## config.mk

```make
export PLATFORM = ihp-sg13g2
export DESIGN_NAME = muldiv_sequencer
export DESIGN_NICKNAME = d
export VERILOG_FILES = /design/src/rtl/cpu_pkg.sv /design/src/rtl/muldiv_sequencer.sv
export SDC_FILE = /design/constraint.sdc
export NUM_CORES = 1
export LEC_CHECK = 0
export ABC_AREA = 1
export BUFFER_PORTS_ARGS = -buffer_cell sg13g2_buf_1
export CAP_MARGIN = 10
export CORE_MARGIN = 20
export CORE_UTILIZATION = 36
export DETAILED_ROUTE_END_ITERATION = 7
export GPL_ROUTABILITY_DRIVEN = 0
export GPL_TIMING_DRIVEN = 1
export PLACE_DENSITY = 0.56
export SETUP_SLACK_MARGIN = 0.02
export SKIP_CTS_REPAIR_TIMING = 1
export SYNTH_ARGS = -nofsm -noshare
export SYNTH_HDL_FRONTEND = slang
export SYNTH_SLANG_ARGS = --single-unit
```

## constraint.sdc

```tcl
create_clock -name clk -period 2.2 [get_ports clk]
set_input_delay 0.33 -clock clk [delete_from_list [all_inputs] [get_ports clk]]
set_output_delay 0.33 -clock clk [all_outputs]
set_load 0.02 [all_outputs]
```

## src/rtl/cpu_pkg.sv

```systemverilog
// Shared definitions for the 16-bit core: opcodes, datapath width, MUL/DIV FSM encoding.
package cpu_pkg;

  localparam logic [3:0] OP_MUL = 4'b0011;
  localparam logic [3:0] OP_DIV = 4'b0110;

  localparam int WIDTH_DEFAULT = 16;

  typedef enum logic [1:0] {
    IDLE = 2'b00,
    RUN  = 2'b01,
    DONE = 2'b10
  } state_e;

endpackage

```

## src/rtl/muldiv_sequencer.sv

```systemverilog
// Multi-cycle unsigned multiply (shift-add) / divide (restoring) unit.
// Runs one iteration per clock and stalls the core until the result is ready.
module muldiv_sequencer
  import cpu_pkg::*;
#(
  parameter int WIDTH = WIDTH_DEFAULT
) (
  input  logic             clk,
  input  logic             rst_n,
  input  logic             start,
  input  logic             op_div,
  input  logic [WIDTH-1:0] operand_a,
  input  logic [WIDTH-1:0] operand_b,
  output logic             stall,
  output logic             busy,
  output logic             done,
  output logic [WIDTH-1:0] result_lo,
  output logic [WIDTH-1:0] result_hi,
  output logic             div_by_zero
);

  localparam int CW = $clog2(WIDTH) + 1;

  state_e           state_q;
  logic [CW-1:0]    cnt_q;
  logic             op_div_q;
  logic [WIDTH-1:0] b_q;
  logic [WIDTH-1:0] acc_hi_q;   // product high half / partial remainder
  logic [WIDTH-1:0] acc_lo_q;   // multiplier bits shifting out / quotient bits shifting in
  logic [WIDTH-1:0] result_lo_q;
  logic [WIDTH-1:0] result_hi_q;
  logic             dbz_q;
  logic             done_q;

  logic [WIDTH-1:0] acc_hi_d;
  logic [WIDTH-1:0] acc_lo_d;
  logic [WIDTH:0]   mul_sum;
  logic [WIDTH:0]   rem_sh;
  logic             div_ge;

  // One iteration of the shared accumulator: shift-add for MUL, restoring subtract for DIV.
  always_comb begin
    mul_sum  = {1'b0, acc_hi_q} + (acc_lo_q[0] ? {1'b0, b_q} : '0);
    // Shifted remainder needs one extra bit: it can reach 2*divisor-1.
    rem_sh   = {acc_hi_q, acc_lo_q[WIDTH-1]};
    div_ge   = (rem_sh >= {1'b0, b_q});
    acc_hi_d = mul_sum[WIDTH:1];
    acc_lo_d = {mul_sum[0], acc_lo_q[WIDTH-1:1]};
    if (op_div_q) begin
      // When the trial succeeds the difference is below the divisor, so WIDTH bits suffice.
      acc_hi_d = div_ge ? (rem_sh[WIDTH-1:0] - b_q) : rem_sh[WIDTH-1:0];
      acc_lo_d = {acc_lo_q[WIDTH-2:0], div_ge};
    end
  end

  // Controller FSM with datapath registers and registered outputs.
  always_ff @(posedge clk or negedge rst_n) begin
    if (!rst_n) begin
      state_q     <= IDLE;
      cnt_q       <= '0;
      op_div_q    <= 1'b0;
      b_q         <= '0;
      acc_hi_q    <= '0;
      acc_lo_q    <= '0;
      result_lo_q <= '0;
      result_hi_q <= '0;
      dbz_q       <= 1'b0;
      done_q      <= 1'b0;
    end else begin
      unique case (state_q)
        IDLE: begin
          done_q <= 1'b0;
          if (start) begin
            op_div_q <= op_div;
            b_q      <= operand_b;
            acc_hi_q <= '0;
            acc_lo_q <= operand_a;
            cnt_q    <= '0;
            dbz_q    <= 1'b0;
            if (op_div && (operand_b == '0)) begin
              // Divide by zero skips the iterations entirely.
              result_lo_q <= '1;
              result_hi_q <= operand_a;
              dbz_q       <= 1'b1;
              done_q      <= 1'b1;
              state_q     <= DONE;
            end else begin
              state_q <= RUN;
            end
          end
        end
        RUN: begin
          acc_hi_q <= acc_hi_d;
          acc_lo_q <= acc_lo_d;
          cnt_q    <= cnt_q + CW'(1);
          if (cnt_q == CW'(WIDTH - 1)) begin
            result_hi_q <= acc_hi_d;
            result_lo_q <= acc_lo_d;
            done_q      <= 1'b1;
            state_q     <= DONE;
          end
        end
        DONE: begin
          // The core still presents the finished instruction here, so start is ignored.
          done_q  <= 1'b0;
          state_q <= IDLE;
        end
        default: begin
          done_q  <= 1'b0;
          state_q <= IDLE;
        end
      endcase
    end
  end

  // Stall must freeze the PC in the decode cycle itself, hence the direct start term.
  assign stall       = rst_n & (((state_q == IDLE) & start) | (state_q == RUN));
  assign busy        = (state_q != IDLE);
  assign done        = done_q;
  assign result_lo   = result_lo_q;
  assign result_hi   = result_hi_q;
  assign div_by_zero = dbz_q;

endmodule

```

==> flow_metrics.tcl, run 1 <==
set metrics [dict create \
    crit_path_end_kind "flop" \
    highest-signal-layer "Metal5" \
    violations "fanout limit, setup timing" \
    setup_slack_ns -0.0597 \
    holdPathEnd "op_div_q" \
    dieArea_um2 43700 \
    clock_latency_ns 0.31 \
    overflow 0 \
    clock_sinks 90 \
    cp_max_fo 3 \
    dpl.hpwl_mm 19.4 \
    fp.dieH_um 209 \
    cts.path.max_buffers 2 \
    hp-start "op_div" \
    tightest_slew_ns 0.287 \
    htreeDepth 4 \
    wire_per_inst_um 26.0 \
    yosysTopAreaCell "dfrbpq_1" \
    synth_fp_nets 778 \
    worstPathArrival_ns 2.44 \
    critPathRequiredTime_ns 2.38 \
    r2r_slack_ns -0.06 \
    first_iter_violations 253 \
    netlist.area_leader.share 0.429 \
    row_count 43 \
    fin_skew_ns 0.0101 \
    startpoint_type "flop" \
    fanout_violations 1 \
    grt_setup_unrepaired "true" \
    r2r_end "result_hi[14]" \
    synth_most_common_cell "nand2_1" \
    grt_pass1_vias 5591 \
    slew_viol_final 0 \
    hold_class "in -> reg" \
    hold_depth 3 \
    wl_metal2_mm 13.0 \
    dp_slack_ns -0.0582 \
    max_freq_mhz 443 \
    yosys-top-cells-count "nand2_1, dfrbpq_1, inv_1" \
    cts_root_buf "buf_8" \
    cts_tree "done" \
    r2r_cells 25 \
    avgSynthCellArea_um2 13.9 \
    max_slew_margin 0.886 \
    setup_viol 16 \
    die_x_um 209 \
    drive_gt1_frac 0.105 \
    drc 0 \
    num_vias 5445 \
    postLayoutCoreUtil 0.450 \
    synthCells 742 \
    coreArea_um2 27400 \
    syn_area_um2 10300 \
    cts_buffers 17 \
    wl_mm 24.3 \
    drtPass1Iterations 4 \
    r2r_start "b_q[1]" \
    tap_cells 0 \
    grt_usage 0.0749 \
    yosys_warnings 1 \
    grt_max_degree 17 \
    area_growth_pct 19.9 \
    synth_cell_types 33 \
    antenna_found_initial 0 \
    drtAntennaViolNets 0 \
    status "finished with violations" \
    period_needed_ns 2.26 \
    portBuffers 71 \
    synth.top_cells.by_area "dfrbpq_1, nand2_1, o21ai_1" \
    critPathKind "reg -> reg" \
    finalCritPeriodShare 1.03 \
    ys_ff_latch 90 \
    drv_cap 0 \
    start_util 0.375 \
    cts.clk_slew.worst_paths_ns 0.03 \
    fin_nets 967 \
    finalHoldViolCount 0 \
    wl_metal3_mm 10.8 \
    grt_pass1_wl_mm 37.5 \
    diodes 0 \
    ios 72 \
    vias_per_cell 5.82 \
    synth_flop_cell "dfrbpq_1" \
    ys_seq_area_frac 0.429 \
    wl_metal4_um 459 \
]
[state kept, by name (all words and copies together), names as in the netlist]
signal and flops:
result_hi 16, done 1, acc_lo_q 16, div_by_zero 1, result_lo 16, b_q 16, op_div_q 1, acc_hi_q 16
state_q 2, cnt_q 5
[metal layers]
layer,track usage,vias up
Metal1,-,2891
Metal2,0.184,2458
Metal4,0,4
Metal3,0.122,92
Metal5,0,-
[worst max-delay path, cell delays in order, from the launching register on]
cell and delay (ns):
dfrbpq_2 0.19, inv_4 0.03, nor2_2 0.03, o21ai_1 0.13, nand2_2 0.07, nand2_2 0.04, nand2_2 0.05, nand3_1 0.05
buf_1 0.08, nand2_2 0.06, a21oi_2 0.10, nand2_2 0.06, nand2_2 0.04, o21ai_1 0.08, o21ai_1 0.15, nand2_2 0.08
o21ai_1 0.15, nand3_1 0.14, nand2_1 0.07, nand2_2 0.06, xnor2_1 0.09, nand2_1 0.09, nand2_2 0.05, nand3_1 0.13
nand2_1 0.07, nand2_1 0.06
[metrics by stage]
step	TNS (ns)	instances	instance area, um2	hold slack, ns
2_1_floorplan	0	742	10300	0.266
3_3_place_gp	-0.0458	893	11200	0.279
3_5_place_dp	-0.460	893	11200	0.281
4_1_cts	-0.741	916	12000	0.182
5_1_grt	-7.34	935	12300	0.175
6_report	-0.393	935	12300	0.200
[worst max path at each step]
stage / start / to / slack [ns] / depth (start not counted)
finish: b_q[1] / result_hi[14] / -0.06 / 25
global route: b_q[1] / result_hi[14] / -0.31 / 25
CTS: b_q[0] / result_hi[14] / -0.08 / 25
detailed placement: b_q[0] / result_hi[0] / -0.06 / 26
global placement: b_q[0] / acc_hi_q[6] / -0.02 / 24
floorplan: b_q[0] / result_hi[9] / 0.16 / 25
[final cells by class]
type,count,area [um2]
repair buffers,210,1670
flip-flops and latches,90,4410
multi-input cells,525,4940
clock buffers,17,749
fillers,1717,15100
clock inverters,6,32.7
inverters,87,512
[cell families after synthesis]
family          count (synthesis)  synth area share
compound gates                160             0.149
xor+xnor                       24            0.0339
buf+inv                       127             0.103
flops                          90             0.429
mux                            14            0.0247
simple gates                  327             0.261
[cells in the final DEF (no fill, tap or decap), types with 11 or more instances in the layout]
cell type,n
buf_1,191
nand2_1,131
dfrbpq_1,87
inv_1,84
o21ai_1,75
nand3_1,72
a21oi_1,47
nand2_2,33
nor2_1,31
nand2b_1,22
a22oi_1,20
xnor2_1,19
buf_16,16
mux2_1,14
a21oi_2,12
nor2b_1,11
Power of run 1 is not shown: default switching activity piles up to over one toggle a cycle in this logic, so the estimate is an artifact.
==> inputs of run 2 (changes only) <==
Settings changed: CELL_PAD_IN_SITES_DETAIL_PLACEMENT set to 2, CELL_PAD_IN_SITES_GLOBAL_PLACEMENT set to 2, CORE_UTILIZATION 36 to 34, PLACE_DENSITY 0.56 to 0.78.
==> run 2 against run 1 <==
  * The run still ends with fanout limit, setup timing unresolved
  * Design area up 3.5%
  * Fmax down 22%
  * Routed wire length up 45%
  * Non-clock buffer count up 55
  * Via count up 17%
  * Critical path type unchanged
==> flow_metrics.tcl, run 2 (synthesis results as in run 1) <==
set metrics [dict create \
    coreArea_um2 29500 \
    start_util 0.349 \
    r2r_slack_ns -0.71 \
    drv_cap 0 \
    fin_cells 990 \
    r2r_cells 31 \
    mostFrequentLayoutCell "buf_1" \
    cts.path.max_buffers 2 \
    vias_per_cell 6.41 \
    row_count 45 \
    portBuffers 71 \
    fin_skew_ns 0.0113 \
    htreeDepth 4 \
    cp_max_fo 3 \
    grt_util_metal2 0.235 \
    fillCellCount 2020 \
    cts_root_buf "buf_8" \
    drc 0 \
    crit_path_end_kind "flop" \
    crit_start "b_q[1]" \
    stdcell_area_um2 12800 \
    hp-start "operand_b[13]" \
    wire_per_inst_um 35.5 \
    finalCritPeriodShare 1.32 \
    grtUsagemetal3 0.134 \
    r2r_start "b_q[1]" \
    status "finished with violations" \
    drive_gt1_frac 0.100 \
    drtPass1Iterations 4 \
    cpPeakStageDelay_ns 0.20 \
    place_inst 907 \
    ios 72 \
    cts.clk_slew.worst_paths_ns 0.03 \
    violations "fanout limit, setup timing" \
    postLayoutCoreUtil 0.433 \
    wl_mm 35.2 \
    dpl_cell_area_um2 11400 \
    setup_viol 34 \
    fin_nets 1022 \
    cp_common_cell "buf_1" \
    diodes 0 \
    cts_buffers 17 \
    max_freq_mhz 344 \
    num_vias 6348 \
    cp_slowest_cell "dfrbpq_2" \
    finalHoldViolCount 0 \
    hold_depth 3 \
    tap_cells 0 \
    drtAntennaViolNets 0 \
    grt.busiest_layer "Metal2" \
    critPathRequiredTime_ns 2.37 \
    grtUsagemetal4 0.00117 \
    grt_pass1_vias 6236 \
    period_needed_ns 2.91 \
    antenna_found_initial 0 \
    cts_tree "done" \
    overflow 0 \
    critPathKind "reg -> reg" \
    max_slew_margin 0.872 \
    grt_max_degree 17 \
    die_x_um 214 \
    holdPathEnd "b_q[13]" \
    tightest_slew_ns 0.321 \
    first_iter_violations 291 \
    r2r_end "result_hi[2]" \
    hold_class "in -> reg" \
    dpl.hpwl_mm 24.1 \
    grt_usage 0.0896 \
    fp.dieH_um 214 \
    clock_sinks 90 \
    grt_setup_unrepaired "true" \
    layout_common_cells "buf_1, nand2_1, dfrbpq_1" \
    worstPathArrival_ns 3.08 \
    slew_viol_final 0 \
    setup_slack_ns -0.709 \
    area_growth_pct 24.1 \
    fanout_violations 1 \
    grt_pass1_wl_mm 45.9 \
    startpoint_type "flop" \
    dieArea_um2 45700 \
    clock_latency_ns 0.31 \
]
==> run 2: worst max-delay path by stage <==
| stage | to | slack, ns | depth (start not counted) |
|---|---|---|---|
| after CTS | acc_hi_q[0] | -0.30 | 26 |
| after global placement | result_hi[5] | -0.10 | 25 |
| final | result_hi[2] | -0.71 | 31 |
| after global routing | result_hi[2] | -0.90 | 31 |
| after floorplan | result_hi[9] | 0.16 | 25 |
| after detailed placement | acc_hi_q[0] | -0.26 | 26 |
==> run 2: metal layers <==
| layer | routed length, um | part of all wire |
|---|---|---|
| Metal2 | 19900 | 0.57 |
| Metal3 | 13600 | 0.39 |
| Metal4 | 1660 | 0.047 |
| Metal5 | 0 | 0 |
==> run 2: layout make-up <==
class                           instances  area [um2]  share of cell area
Clock inverter                          6        32.7             0.00256
Timing Repair Buffer                  265        2120               0.166
Multi-Input combinational cell        525        4920               0.386
Clock buffer                           17         749              0.0587
Sequential cell                        90        4420               0.346
Inverter                               87         512              0.0401
==> run 2: worst max-delay path, delay by kind of cell (launching register included) <==
family | cells | cell delay (ns)
buffers and inverters | 23 | 1.85
XOR/XNOR | 1 | 0.10
AND/OR/NAND/NOR | 5 | 0.36
AO/OA/AOI/OAI | 2 | 0.25
flip-flops | 1 | 0.20
==> run 2: through the flow <==
stage                     worst slack (ns)  TNS (ns)  hold WS, ns
after floorplan                      0.160         0        0.266
after global placement              -0.101    -0.795        0.279
after detailed placement            -0.264     -4.21        0.288
after CTS                           -0.300     -5.61        0.188
after global routing                -0.896    -21.99        0.148
final                               -0.709    -13.13        0.193
Power of run 2 is left out for the same reason.
